## src/rtl/byte_seq_pkg.sv

```systemverilog
// +----------------------------------------------------------------------------+
// | byte_seq_pkg : shared types and default constants for byte_seq_detector     |
// | Rev 1.0                                                                     |
// +----------------------------------------------------------------------------+
`default_nettype none

package byte_seq_pkg;

  typedef enum logic [0:0] {
    IDLE        = 1'b0,
    WAIT_SECOND = 1'b1
  } state_t;

  localparam logic [7:0] DEF_FIRST_BYTE  = 8'h98;
  localparam logic [7:0] DEF_SECOND_BYTE = 8'h67;
  localparam int         DEF_MAX_GAP     = 4;

  // Gap counter width; a single-cycle window still needs one bit.
  function automatic int gap_width(input int max_gap);
    return (max_gap > 1) ? $clog2(max_gap) : 1;
  endfunction

endpackage

`default_nettype wire

```

## src/rtl/sat_counter.sv

```systemverilog
// +----------------------------------------------------------------------------+
// | sat_counter : saturating event counter with sticky overflow flag           |
// | Rev 1.0                                                                     |
// +----------------------------------------------------------------------------+
`default_nettype none

module sat_counter #(
  parameter int CNT_W = 8
) (
  input  logic             clk,
  input  logic             reset,
  input  logic             inc,
  input  logic             clr,
  output logic [CNT_W-1:0] count,
  output logic             overflow
);

  logic [CNT_W-1:0] r_count;
  logic             r_overflow;

  // clr takes precedence over a simultaneous increment.
  always_ff @(posedge clk or negedge reset) begin
    if (!reset) begin
      r_count    <= '0;
      r_overflow <= 1'b0;
    end else if (clr) begin
      r_count    <= '0;
      r_overflow <= 1'b0;
    end else if (inc) begin
      if (&r_count) begin
        r_overflow <= 1'b1;
      end else begin
        r_count <= r_count + CNT_W'(1);
      end
    end
  end

  assign count    = r_count;
  assign overflow = r_overflow;

endmodule

`default_nettype wire

```

## src/rtl/byte_seq_detector.sv

```systemverilog
// +----------------------------------------------------------------------------+
// | byte_seq_detector : FIRST_BYTE then SECOND_BYTE within MAX_GAP cycles      |
// | Rev 1.0                                                                     |
// +----------------------------------------------------------------------------+
`default_nettype none

module byte_seq_detector
  import byte_seq_pkg::*;
#(
  parameter int                DATA_W      = 8,
  parameter logic [DATA_W-1:0] FIRST_BYTE  = DEF_FIRST_BYTE,
  parameter logic [DATA_W-1:0] SECOND_BYTE = DEF_SECOND_BYTE,
  parameter int                MAX_GAP     = DEF_MAX_GAP,
  parameter int                CNT_W       = 8
) (
  input  logic              clk,
  input  logic              reset,
  input  logic              in_valid,
  input  logic [DATA_W-1:0] in_data,
  input  logic              clear,
  output logic              match,
  output logic              armed,
  output logic [CNT_W-1:0]  match_count,
  output logic              overflow
);

  localparam int               c_gap_w    = gap_width(MAX_GAP);
  localparam logic [c_gap_w-1:0] c_gap_last = c_gap_w'(MAX_GAP - 1);

  generate
    if (FIRST_BYTE == SECOND_BYTE) begin : g_chk_bytes
      $error("byte_seq_detector: FIRST_BYTE must differ from SECOND_BYTE");
    end
    if (MAX_GAP < 1) begin : g_chk_gap
      $error("byte_seq_detector: MAX_GAP must be at least 1");
    end
  endgenerate

  state_t             r_state;
  logic [c_gap_w-1:0] r_gap;
  logic               r_match;

  logic w_first;
  logic w_second;
  logic w_accept;

  assign w_first  = in_valid && (in_data == FIRST_BYTE);
  assign w_second = in_valid && (in_data == SECOND_BYTE);
  assign w_accept = (r_state == WAIT_SECOND) && w_second;

  // A beat on the last window cycle is evaluated ahead of the timeout.
  always_ff @(posedge clk or negedge reset) begin
    if (!reset) begin
      r_state <= IDLE;
      r_gap   <= '0;
      r_match <= 1'b0;
    end else begin
      r_match <= 1'b0;
      case (r_state)
        IDLE: begin
          if (w_first) begin
            r_state <= WAIT_SECOND;
            r_gap   <= '0;
          end
        end
        WAIT_SECOND: begin
          if (w_second) begin
            r_state <= IDLE;
            r_match <= 1'b1;
          end else if (w_first) begin
            r_gap <= '0;
          end else if (in_valid) begin
            r_state <= IDLE;
          end else if (r_gap == c_gap_last) begin
            r_state <= IDLE;
          end else begin
            r_gap <= r_gap + c_gap_w'(1);
          end
        end
        default: begin
          r_state <= IDLE;
          r_gap   <= '0;
        end
      endcase
    end
  end

  assign match = r_match;
  assign armed = (r_state == WAIT_SECOND);

  sat_counter #(
    .CNT_W (CNT_W)
  ) u_match_cnt (
    .clk      (clk),
    .reset    (reset),
    .inc      (w_accept),
    .clr      (clear),
    .count    (match_count),
    .overflow (overflow)
  );

endmodule

`default_nettype wire

```

## config.mk

```make
export PLATFORM = asap7
export DESIGN_NAME = byte_seq_detector
export DESIGN_NICKNAME = d
export VERILOG_FILES = /design/src/rtl/byte_seq_pkg.sv /design/src/rtl/sat_counter.sv /design/src/rtl/byte_seq_detector.sv
export SDC_FILE = /design/constraint.sdc
export NUM_CORES = 1
export LEC_CHECK = 0
export BUFFER_PORTS_ARGS = -buffer_cell BUFx2_ASAP7_75t_R
export CELL_PAD_IN_SITES_DETAIL_PLACEMENT = 0
export CELL_PAD_IN_SITES_GLOBAL_PLACEMENT = 1
export CORE_ASPECT_RATIO = 0.7
export CORE_UTILIZATION = 38
export CORNER = WC
export DETAILED_ROUTE_END_ITERATION = 8
export PLACE_DENSITY_LB_ADDON = 0.1
export SYNTH_ARGS = -nofsm -noshare
export SYNTH_HDL_FRONTEND = slang
export SYNTH_HIERARCHICAL = 1
export SYNTH_MINIMUM_KEEP_SIZE = 0
export SYNTH_SLANG_ARGS = --single-unit
export TNS_END_PERCENT = 100
```

## constraint.sdc

```tcl
# times in ps, capacitances in fF
create_clock -name clk -period 904 [get_ports clk]
set_input_delay 135.6 -clock clk [delete_from_list [all_inputs] [get_ports clk]]
set_output_delay 135.6 -clock clk [all_outputs]
set_load 5 [all_outputs]
```

Yosys cells after proc, flatten, opt, wreduce, memory -nomap -nowiden
Index checks and enable logic that the tools add are counted.
{ "op_classes": {"n_addsub": 2, "eq_ne": 8, "muxes": 20, "n_bitwise": 1, "reduce_logical": 9} }
{ "ops": {"columns": ["op", "n"], "rows": [
  ["$mux 8", 3],
  ["$mux 1", 10],
  ["$mux 2", 5],
  ["$add 8x1->8 const B", 1],
  ["$eq 8x7->1 const B", 1],
  ["$eq 8x8->1 const B", 1],
  ["$reduce_and 8->1", 1],
  ["$ne 2x2->1 const B", 3],
  ["$pmux 2 s2", 1],
  ["$reduce_and 2->1", 2],
  ["$reduce_and 4->1", 1],
  ["$reduce_bool 2->1", 2],
  ["$logic_and 1x1->1", 3],
  ["$ne 3x2->1 const B", 1],
  ["$ne 3x3->1 const B", 1],
  ["$add 2x1->2 const B", 1],
  ["$eq 2x2->1 const B", 1],
  ["$pmux 1 s2", 1],
  ["$not 1->1", 1]
]} }
{ "word_totals": {"ff_bits": 13, "out_inout_bits": 11, "word_cells": 45} }

Longest topological paths before layout
Gate-level depths: netlist (run 1).
{ "depth": {"word_depth": 6, "ltp_mapped": 8} }

By module
The synthesis (run 1) kept the hierarchy.
{ "by_module_without_submodules": {"columns": ["module", "n_inst", "cells_per_inst", "area_each_um2", "seq_area_each_um2"], "rows": [
  ["sat_counter", 1, 54, 7.173, 3.412],
  ["byte_seq_detector", 1, 28, 3.558, 1.516]
]} }

Worst setup path before layout (run 1)
OpenSTA, ideal clock, no wires.
{ "synth_timing": {"path_type": "input to register", "from": "in in_data[7]", "to": "reg u_match_cnt.r_count[5] (netlist: u_match_cnt/count[5])", "setup_time_ps": 33.3, "arrival_ps": 439.0, "required_time_ps": 870.7, "path_slack_ps": 431.7, "cell_stages": 8, "path_buffers": 1, "cell_sequence": "INVx1 AND4x1 AND4x1 INVx1 OR3x1 NAND2x1 OA211x2 BUFx2"} }
{ "synth_via": {"elab_chain_cells": 5} }
{ "synth_lines": {"columns": ["item", "line_no", "text"], "rows": [
  ["start, declared", "byte_seq_detector.sv:19", "input logic [DATA_W-1:0] in_data,"],
  ["$eq 8x7->1", "byte_seq_detector.sv:48", "assign w_second = in_valid && (in_data == SECOND_BYTE);"],
  ["$logic_and 1x1->1", "byte_seq_detector.sv:48", null],
  ["$logic_and 1x1->1", "byte_seq_detector.sv:49", "assign w_accept = (r_state == WAIT_SECOND) && w_second;"],
  ["net w_accept", "byte_seq_detector.sv:45", "logic w_accept;"],
  ["$reduce_bool 2->1 (no line)", null, null],
  ["$reduce_and 2->1 (no line)", null, null],
  ["end signal, assigned", "sat_counter.sv:33", "r_count <= r_count + CNT_W'(1);"],
  ["end, declared", "sat_counter.sv:18", "logic [CNT_W-1:0] r_count;"]
]} }
The timed path passes the listed nets, and every way through them passes these cells.
A chain may end at the register's enable or synchronous reset.

Final worst setup path (run 1)
{ "layout_timing": {"from": "in in_data[7]", "to": "reg u_match_cnt.r_count[6] (netlist: u_match_cnt/count[6])"} }
The elaborated chain is that of the path after synthesis.

==> reports/results.md, run 1 <==
* 462 ps — PnR worst setup slack
* 0 ps — setup TNS after final layout
* 17.4% — share of the synthesized area in compound gates (AO/OA/AOI/OAI)
* in2async — class of the worst hold path
* 4 — number of cells on the worst reg-to-reg path
* 2260 MHz — fmax
* 128 — Final #Nets
* 75 ps — biggest cell delay along the critical path
* complete, no violations — outcome
* 40 ps — clock input transition at the sequential cells of the worst setup and hold paths
* 23 — Ports
* 70.9 ps — worst hold slack across all endpoints
* 3 — Buffers & Inverters on Critical Path
* 8.35 µm — x dimension of the die
* 48.9% — portion of the clock cycle consumed by the worst path in the final layout
* 0 — post-CTS repair timing setup buffer count
* 10.7 µm² — post-synthesis cell area
* in2reg — Worst Setup Path Type
* 0% — post-synthesis share of cell area spent on xor and xnor gates
* input port — Critical Path Source Type
* 147 — number of standard cells in the final layout excluding fillers
* 82 — post-synthesis cell count
* 22 — number of library cell types mapped by synthesis
* flop — kind of end point of the critical path
* 22 — total of buffers placed on input and output ports
* 39.3% — initial cell density of the core
* 0 — Final setup viols
* false — unrepaired setup endpoints after global routing
* 14 — pin count of the biggest net entering global routing
* 24.5% — synthesized-area fraction occupied by and/or/nand/nor cells
* 154 µm — HPWL reported at the end of detailed placement
* 0 — number of antenna-violating nets in the routed design
* 507 ps — flop-to-flop setup slack
* 0.131 µm² — Post-Synthesis Mean Instance Area
* 442 ps — post-layout minimum cycle time
* 3 — TritonCTS buffer count
* 803 — number of global-route vias before repair
* 15.4 µW — internal power
* 0 — max cap viols
* 0.506 mV — Peak VDD IR
* done — TritonCTS clock tree
* 5 — peak fanout along the critical path
* 79 µm — DR WL M3
* 0 — number of cells upsized or downsized after cts
* 27.3 µm² — core outline area
* 0 — grt ovf
* 1580 nW/µm² — Pwr Density
* 33 — synthesis warning total
* 16 — num rows
* 1 — depth of the CTS H-tree
* 1.32 µm — final routed wire length divided by cell count
* 0.144 µW — leakage dissipation
* 63 ps — Skew-Pair Late Insertion Delay
* 478 ps — data arrival time of the worst path
* 100% — share of flip-flops with an asynchronous set or reset
* 0 — DRC errors left
* 827 — routed vias
* 98.3 ps — slew of the pin with the lowest slew margin
* 4.92% — total global-route track usage
* 0 — number of diodes
* BUFx2 > INVx1 > AND4x1 > AND4x1 > INVx1 > OR4x1 > NAND2x1 > AND3x2 — critical path, cell by cell
* 0.471 — GPL Wtd Cong
* 2 — clk buf depth
* 0% — area share of fa/ha/maj cells after synthesis
* 80 µm — routed length on M2
* simple AND/OR/NAND/NOR gates — largest family of logic cells by synthesized area
* 0 — number of hold violations in the final report
* 6.45 µm — overall die height
* 0 — number of hold buffers added after cts
* simple AND/OR/NAND/NOR gates — kind of cell with the highest combined delay on the critical path
* 28.0% — synthesis-to-layout area growth
* 13 — number of synthesized register bits
* 13 — clk sinks
* 12 — violation count after the first detailed-route iteration
* 0 — total count of max-transition violations in the final report
* 388 ps — pre-CTS setup slack
* u_match_cnt/count[0] — reg-to-reg critical path startpoint
* 34.8% — share of layout cells above drive strength 1
* 331 µm — global-route wire length before repair
* 28.3% — fraction of power spent switching nets
* 5.63 — detailed-route vias per instance
* 45.9% — portion of the post-synthesis area used by sequential elements
* 49.5% — Clk pwr share
* 19 µm — M4 wire length
* DFFASRHQNx1_ASAP7_75t_R — top_reg_cell synth
* BUFx2_ASAP7_75t_R — buffer type at the clock tree root
* 143 — Post-Place Cells
* 194 µm — Post-Route WL
* 69.3% — Max-slew headroom
* 11.7% — portion of total power attributed to combinational logic
* 50.3% — Post-Route Utilization
* u_match_cnt/count[6] — endpoint of the worst-slack reg-to-reg timing path
* 6.45 ps — worst clock skew
* 38.9% — share of total power in sequential cells
* 6.14 µW — net load switching power
* 940 ps — Required @ worst endpoint
* 53.8 µm² — area of the die
* OR4x1_ASAP7_75t_R — slowest cell on the critical path
* 2 — Initial DRT Pass Iterations
-- routing by layer --
metal  part of all wire, %  vias up  global-route usage, %
M1                       -      323                      -
M5                     7.2        0                   2.46
M4                     9.8       20                   3.06
M3                      41       42                   8.25
M6                       0        0                      0
M7                       0        -                      0
M2                      41      442                   10.8
-- cells in the final DEF, fill, tap and decap left out, types with 2 or more instances in the layout --
cell type	instances
OR2x2_ASAP7_75t_R	2
AND4x1_ASAP7_75t_R	2
NAND2x1_ASAP7_75t_R	3
INVx1_ASAP7_75t_R	18
OAI21x1_ASAP7_75t_R	4
OR3x1_ASAP7_75t_R	8
OR4x1_ASAP7_75t_R	3
OA21x2_ASAP7_75t_R	6
AO21x1_ASAP7_75t_R	2
BUFx2_ASAP7_75t_R	25
AND3x1_ASAP7_75t_R	2
DFFASRHQNx1_ASAP7_75t_R	13
TIEHIx1_ASAP7_75t_R	13
OA211x2_ASAP7_75t_R	3
NOR2x1_ASAP7_75t_R	4
-- synth_stat cells, drive strengths merged (2+ instances only) --
master | count | area (µm²)
AND4 | 3 | 0.321
AND3 | 3 | 0.277
OR3 | 8 | 0.700
DFFASRHQN | 13 | 4.93
OA21 | 6 | 0.612
OR2 | 2 | 0.175
OAI21 | 4 | 0.467
BUF | 4 | 0.437
TIEHI | 2 | 0.0875
OR4 | 4 | 0.423
NAND2 | 3 | 0.262
AO21 | 2 | 0.175
INV | 18 | 0.787
OA211 | 3 | 0.350
NOR2 | 4 | 0.350
-- sequential cells by signal, summed over array words and instances, names as in the netlist --
signal,flops
u_match_cnt/count,8
match,1
r_gap,2
u_match_cnt/overflow,1
armed,1
-- kinds of logic (layout without fill, tap and decap cells) --
kind of cell / Yosys count / after routing
simple gates: 28 / 28
buf+inv: 22 / 44
compound gates: 17 / 17
flops: 13 / 13
other cells: 2 / 13
-- layout make-up --
cell class | instances | area, µm²
multi-input combinational | 45 | 4.49
fill | 170 | 13.6
sequential | 13 | 4.93
inverter | 18 | 0.787
tie | 13 | 0.569
clock buffer | 4 | 0.423
tap | 32 | 0.933
timing repair buffer | 22 | 1.60
-- per-stage QoR --
step	power, µW	cell area, µm²
2_1_floorplan	10.3	11.2
3_3_place_gp	11.2	13.3
3_5_place_dp	11.2	13.3
4_1_cts	21.9	13.7
5_1_grt	22.6	13.7
6_report	21.7	13.7
-- power groups by stage --
stage / sequential (µW) / combinational (µW) / clock (µW)
2_1_floorplan: 8.65 / 1.65 / 0
3_3_place_gp: 8.67 / 2.51 / 0
3_5_place_dp: 8.68 / 2.53 / 0
4_1_cts: 8.43 / 2.54 / 10.9
5_1_grt: 8.44 / 2.73 / 11.4
6_report: 8.43 / 2.53 / 10.7
-- worst reg2reg max path, stage by stage, from the launching register on --
cell,delay (ps)
DFFASRHQNx1_ASAP7_75t_R,132
OR4x2_ASAP7_75t_R,100
OR4x1_ASAP7_75t_R,76
NAND2x1_ASAP7_75t_R,22
AND3x2_ASAP7_75t_R,43
-- worst max path at each step --
stage | cells after the start | start | slack (ps) | to
after floorplan | 8 | in_data[7] | 432 | u_match_cnt/count[5]
after global placement | 8 | in_data[7] | 392 | u_match_cnt/count[6]
after detailed placement | 8 | in_data[7] | 388 | u_match_cnt/count[6]
after CTS | 8 | in_data[7] | 461 | u_match_cnt/count[6]
after global routing | 8 | in_data[7] | 455 | u_match_cnt/count[6]
final | 8 | in_data[7] | 462 | u_match_cnt/count[6]
Note: power is estimated with default switching activity, not from simulation.
==> run 2: changes to the inputs <==
- clock period: 904 -> 440 ps (I/O delays scaled with it)
==> reports/results.md, run 2 (synthesis results as in run 1) <==
* 4.84% — total global-route track usage, -0.078 points
* 8 — violation count after the first detailed-route iteration, -4
* 0 — number of diodes, unchanged
* 22 — total of buffers placed on input and output ports, unchanged
* 0 — total count of max-transition violations in the final report, unchanged
* 90.5 ps — slew of the pin with the lowest slew margin, -7.75 ps
* 1 — depth of the CTS H-tree, unchanged
* 0 — number of cells upsized or downsized after cts, unchanged
* 29 x BUFx2_ASAP7_75t_R, 18 x INVx1_ASAP7_75t_R, 13 x DFFASRHQNx1_ASAP7_75t_R, 13 x TIEHIx1_ASAP7_75t_R, 8 x OR3x1_ASAP7_75t_R — top library cells by usage in the layout, fill and taps aside
* 481 ps — Required @ worst endpoint, -459 ps
* in2reg — class of the worst hold path
* 24.9 ps — pre-CTS setup slack, -363 ps
* 14 — pin count of the biggest net entering global routing, unchanged
* 27.3 µm² — core outline area, unchanged
* 3 — TritonCTS buffer count, unchanged
* 73.1 ps — PnR worst setup slack, -389 ps
* 0 — grt ovf, unchanged
* 8 — number of flip-flops in the largest register, unchanged
* 0 — post-CTS repair timing setup buffer count, unchanged
* 2 — Buffers & Inverters on Critical Path, -1
* 5 — peak fanout along the critical path, unchanged
* 0 — number of hold violations in the final report, unchanged
* 797 — number of global-route vias before repair, -0.75%
* 39.3% — initial cell density of the core, unchanged
* 6.34 ps — worst clock skew, -0.110 ps
* 157 — fill cell total of the finished layout, -7.6%
* complete, no violations — outcome
* INVx1_ASAP7_75t_R — cell repeated most along the worst path
* 2730 MHz — fmax
* INVx1 > AND4x1 > INVx1 > OR4x1 > NAND2x1 > AND3x2 — critical path, cell by cell
* BUFx2_ASAP7_75t_R — most frequent standard cell in the layout excluding fill and tap cells
* 0.150 µW — leakage dissipation, +4.4%
* 0.848 mV — Peak VDD IR, +67%
* 0 — number of antenna-violating nets in the routed design, unchanged
* DFFASRHQNx1_ASAP7_75t_R — slowest cell on the critical path
* 51.4% — Post-Route Utilization, +1.1 points
* 2 — clk buf depth, unchanged
* 71.7% — Max-slew headroom, +2.4 points
* 30.7% — synthesis-to-layout area growth
* done — TritonCTS clock tree
* 6.45 µm — overall die height, unchanged
* 0.466 — GPL Wtd Cong, -0.94%
* simple AND/OR/NAND/NOR gates — kind of cell with the highest combined delay on the critical path
* flop — kind of end point of the critical path
* 0 ps — setup TNS after final layout, unchanged
* 98 ps — biggest cell delay along the critical path, +23 ps
* 5.38 — detailed-route vias per instance, -4.4%
* 132 — Final #Nets, +3.1%
* 0 — DRC errors left, unchanged
* 13 — clk sinks, unchanged
* 37.0% — share of layout cells above drive strength 1, +2.2 points
* 4.93 µm² — area taken by flip-flops and latches, unchanged
* 39 ps — clock input transition at the sequential cells of the worst setup and hold paths, about the same
* 8.35 µm — x dimension of the die, unchanged
* 0 — max cap viols, unchanged
* 367 ps — post-layout minimum cycle time
* 408 ps — data arrival time of the worst path, -71 ps
* 16 — num rows, unchanged
* 812 — routed vias, -1.8%
* 53.8 µm² — area of the die, unchanged
* 191 µm — Post-Route WL, -1.5%
* reg2reg — Worst Setup Path Type
* 83.4% — portion of the clock cycle consumed by the worst path in the final layout
* 0 — Final setup viols, unchanged
* 3 — Initial DRT Pass Iterations, +1
* BUFx2_ASAP7_75t_R — buffer type at the clock tree root
* flop — Critical Path Source Type
* false — unrepaired setup endpoints after global routing
* 23 — Ports, unchanged
* 4.49 µm² — area of the multi-input gates, unchanged
* 63 ps — Skew-Pair Late Insertion Delay, about the same
* 155 µm — HPWL reported at the end of detailed placement, +0.97%
* 0 — number of hold buffers added after cts, unchanged
* 1.26 µm — final routed wire length divided by cell count, -4.2%
* 323 µm — global-route wire length before repair, -2.4%
* 3160 nW/µm² — Pwr Density, +100%
-- run 2: cell count changes in the layout (fill, tap and decap cells not counted), sizes merged --
cell	change
BUF	+4
-- run 2: cell type report --
| type | instances | area share [%] |
|---|---|---|
| well taps | 32 | 6.65 |
| flip-flops and latches | 13 | 35.1 |
| tie cells | 13 | 4.05 |
| clock buffers | 4 | 3.01 |
| inverters | 18 | 5.61 |
| multi-input cells | 45 | 32.0 |
| repair buffers | 26 | 13.5 |
-- run 2: final timing paths --
check,from,end,slack (ps),cells after the start
max,armed,u_match_cnt/count[6],73,6
min,clear,u_match_cnt/overflow,18,2
max reg2reg,armed,u_match_cnt/count[6],73,6
min reg2reg,u_match_cnt/overflow,u_match_cnt/overflow,82,1
max in group asynchronous,reset,match,384,2
min in group asynchronous,reset,u_match_cnt/count[4],25,2
-- run 2: worst register-to-register path: cells and delay by family, from the launching register on --
family	cells	stage delay, ps
AND/OR/NAND/NOR	4	191
flip-flops	1	98
buffers and inverters	2	56
-- run 2: routing by layer --
metal / GRT usage [%] / wire length [µm] / part of all wire (%) / up-vias
M1: - / - / - / 331
M2: 10.4 / 84 / 44 / 420
M3: 7.95 / 74 / 39 / 42
M4: 3.30 / 17 / 8.9 / 19
M5: 2.63 / 14 / 7.3 / 0
M6: 0 / 0 / 0 / 0
M7: 0 / 0 / 0 / -
-- run 2: where the power goes --
group / leakage [µW] / switching, µW / internal (µW)
Clock: 0.00707 / 8.99 / 12.9
Sequential: 0.0253 / 0.678 / 16.6
Combinational: 0.117 / 2.82 / 2.26
Total: 0.150 / 12.5 / 31.7
-- run 2: stage by stage --
step	instances	area [µm²]	hold WS [ps]	total power (µW)
3_3_place_gp	146	13.5	81.0	22.8
6_report	151	14.0	17.6	44.4
3_5_place_dp	146	13.5	82.1	22.9
2_1_floorplan	93	11.2	37.8	21.0
5_1_grt	151	14.0	13.1	46.3
4_1_cts	150	14.0	1.87	44.7
==> run 3: changes to the inputs <==
- ABC_AREA: unset -> 1
- clock period: 440 -> 320 ps (I/O delays scaled with it)
==> reports/results.md, run 3 <==
* finished, violations left — outcome
* 6.81 µm — overall die height, +5.6%
* 5.05 — detailed-route vias per instance, -6.1%
* 39.3% — portion of the post-synthesis area used by sequential elements, -6.6 points
* 401 ps — data arrival time of the worst path, -7 ps
* 47.8% — Clk pwr share, -1.5 points
* 985 — routed vias, +21%
* 15.3% — portion of total power attributed to combinational logic, +3.6 points
* 71.0% — Max-slew headroom, -0.73 points
* 22 — total of buffers placed on input and output ports, unchanged
* 40.2% — initial cell density of the core, +0.83 points
* DFFASRHQNx1_ASAP7_75t_R — top_reg_cell synth
* flop — kind of end point of the critical path
* 371 ps — post-layout minimum cycle time, +3.73 ps
* 5.47% — total global-route track usage, +0.63 points
* 0.139 µm² — Post-Synthesis Mean Instance Area, +6.5%
* true — unrepaired setup endpoints after global routing
* 1 — depth of the CTS H-tree, unchanged
* -424 ps — setup TNS after final layout, -424 ps
* 90 — post-synthesis cell count, +9.8%
* 92.9 ps — slew of the pin with the lowest slew margin, +2.33 ps
* 97 µm — routed length on M2, +15%
* 0.980 mV — Peak VDD IR, +16%
* armed — reg-to-reg critical path startpoint
* 0 — grt ovf, unchanged
* 54.7% — share of layout cells above drive strength 1, +18 points
* 36.9% — share of total power in sequential cells, -2.1 points
* 33 — synthesis warning total, unchanged
* 9 — Final setup viols, +9
* 2 — clk buf depth, unchanged
* 350 ps — Required @ worst endpoint, -131 ps
* 53.8% — synthesis-to-layout area growth
* 14 — pin count of the biggest net entering global routing, unchanged
* 44.7 µW — internal power, +41%
* 26 — number of library cell types mapped by synthesis, +18%
* in2async — class of the worst hold path
* 0.264 µW — leakage dissipation, +76%
* 60.3 µm² — area of the die, +12%
* 0.503 — GPL Wtd Cong, +8.0%
* 39.3% — area share of the largest cell type after synthesis, -6.6 points
* 181 — fill cell total of the finished layout, +15%
* 236 µm — Post-Route WL, +24%
* 8 — number of flip-flops in the largest register, unchanged
* 0 — number of diodes, unchanged
* 0 — number of antenna-violating nets in the routed design, unchanged
* 31.2 µm² — core outline area, +14%
* 7 — number of cells on the worst reg-to-reg path, +1
* 967 — number of global-route vias before repair, +21%
* DFFASRHQNx1_ASAP7_75t_R — dominant cell type by area after synthesis
* 29.0% — fraction of power spent switching nets, +0.84 points
* 12.5 µm² — post-synthesis cell area, +17%
* 3280 nW/µm² — Pwr Density, +3.7%
* 1.21 µm — final routed wire length divided by cell count, -4.3%
* -51 ps — flop-to-flop setup slack, -124 ps
* negative setup slack — violations in the final reports
* 7.49 ps — worst clock skew, +1.15 ps
* 9 — violation count after the first detailed-route iteration, +1
* u_match_cnt/overflow — endpoint of the worst-slack reg-to-reg timing path
* INVx1_ASAP7_75t_R — cell with the most instances after synthesis
* 13 — clk sinks, unchanged
* 23 — Ports, unchanged
* 400 µm — global-route wire length before repair, +24%
* 2700 MHz — fmax, -1.0%
* 0 — max cap viols, unchanged
* 0 — number of hold violations in the final report, unchanged
* done — TritonCTS clock tree
* 63 ps — Skew-Pair Late Insertion Delay, about the same
* 18 x INVx1_ASAP7_75t_R, 13 x DFFASRHQNx1_ASAP7_75t_R, 9 x NOR2x1_ASAP7_75t_R — most common library cells after synthesis
* DFFASRHQNx1_ASAP7_75t_R 39%, AOI21x1_ASAP7_75t_R 7.4%, OAI21x1_ASAP7_75t_R 6.5% — top cells by area in the synthesized netlist
* 3 — TritonCTS buffer count, unchanged
* 0 — DRC errors left, unchanged
* 13 — number of synthesized register bits, unchanged
* reg2reg — Worst Setup Path Type
* 200 µm — HPWL reported at the end of detailed placement, +29%
* 102 µm — DR WL M3, +38%
* 41 ps — clock input transition at the sequential cells of the worst setup and hold paths, +2 ps
* 18.3 µW — net load switching power, +47%
* flop — Critical Path Source Type
* 0 — total count of max-transition violations in the final report, unchanged
* M5 — highest metal layer with signal wires
* 3 — peak fanout along the critical path, -2
* 63.3 µW — post-layout total power, +43%
* 100% — share of flip-flops with an asynchronous set or reset, unchanged
* 17 — num rows, +1
* BUFx2_ASAP7_75t_R — most frequent standard cell in the layout excluding fill and tap cells
* 174 — Final #Nets, +32%
* -50.7 ps — PnR worst setup slack, -124 ps
* BUFx2_ASAP7_75t_R — buffer type at the clock tree root
* 8.87 µm — x dimension of the die, +6.2%
* 116% — portion of the clock cycle consumed by the worst path in the final layout, +32 points
* 21 µm — M4 wire length, +24%
* 2 — Initial DRT Pass Iterations, -1
* 41 x BUFx2_ASAP7_75t_R, 14 x BUFx3_ASAP7_75t_R, 13 x INVx1_ASAP7_75t_R, 13 x DFFASRHQNx1_ASAP7_75t_R, 13 x TIEHIx1_ASAP7_75t_R — top library cells by usage in the layout, fill and taps aside
-- run 3: changes by cell type in the layout (fill, tap and decap cells not counted), sizes merged, moves of 3 or more --
cell	change
OA211	-3
AND2	+4
NOR2	+8
OR4	-4
OR3	-7
NAND2	+5
BUF	+31
OA21	-5
OAI21	+3
AOI21	+7
-- run 3: how the worst max path moves through the flow --
stage	start	endpoint	cells after the start
6_report	armed	u_match_cnt/overflow	7
5_1_grt	armed	u_match_cnt/count[5]	8
4_1_cts	armed	u_match_cnt/overflow	7
3_5_place_dp	armed	u_match_cnt/count[4]	7
3_3_place_gp	armed	u_match_cnt/count[5]	8
2_1_floorplan	armed	u_match_cnt/count[6]	7
-- run 3: final cells by class --
cell class	instances	area [µm²]	area share [%]
multi-input cells	54	6.66	34.5
flip-flops and latches	13	4.93	25.5
repair buffers	57	4.72	24.5
inverters	20	0.991	5.14
well taps	34	0.991	5.14
tie cells	13	0.569	2.95
clock buffers	4	0.423	2.19
-- run 3: what timing repair did --
item | 4_1_cts | 5_1_grt
resized for setup | 15 | 8
endpoints found under the hold margin | 13 | 0
setup endpoints to repair | 13 | 17
hold buffers | 1 | 0
pin swaps | 3 | 2
setup buffers | 7 | 3
-- run 3: kinds of logic (layout without fill, tap and decap cells) --
logic type | count (synthesis) | after routing | share of synthesized area [%]
buf+inv | 21 | 81 | 7.91
other cells | 2 | 13 | 0.698
xor+xnor | 2 | 2 | 2.56
compound gates | 19 | 19 | 19.4
flops | 13 | 13 | 39.3
simple gates | 33 | 33 | 30.1
-- run 3: metrics by stage --
step,setup slack [ps],utilization [%],instance area [µm²],std cells,hold WS (ps)
2_1_floorplan,-81.9,-,13.0,101,19.8
3_3_place_gp,-43.6,55.6,17.4,180,63.6
3_5_place_dp,-45.1,55.6,17.4,180,63.9
4_1_cts,-49.3,60.7,19.0,192,6.10
5_1_grt,-60.4,61.8,19.3,195,6.57
6_report,-50.7,61.8,19.3,195,7.01
-- run 3: power groups by stage --
stage / sequential, µW / combinational (µW) / clock [µW]
6_report: 23.4 / 9.67 / 30.2
5_1_grt: 23.4 / 10.2 / 32.1
4_1_cts: 23.4 / 9.69 / 31.0
3_5_place_dp: 24.1 / 9.44 / 0
3_3_place_gp: 24.1 / 9.36 / 0
2_1_floorplan: 24.1 / 5.00 / 0
-- run 3: critical path, cell delays in order, from the launching register on --
cell                     delay (ps)
DFFASRHQNx1_ASAP7_75t_R         111
INVx3_ASAP7_75t_R                17
AND4x1_ASAP7_75t_R               42
AND4x2_ASAP7_75t_R               56
INVx2_ASAP7_75t_R                18
BUFx6f_ASAP7_75t_R               28
OR3x1_ASAP7_75t_R                47
AOI21x1_ASAP7_75t_R              18
-- run 3: per-layer routing --
metal | global-route usage (%) | vias to the layer above
M1 | - | 406
M2 | 12.0 | 517
M3 | 9.86 | 44
M4 | 2.95 | 18
M5 | 2.16 | 0
M6 | 0 | 0
M7 | 0 | -
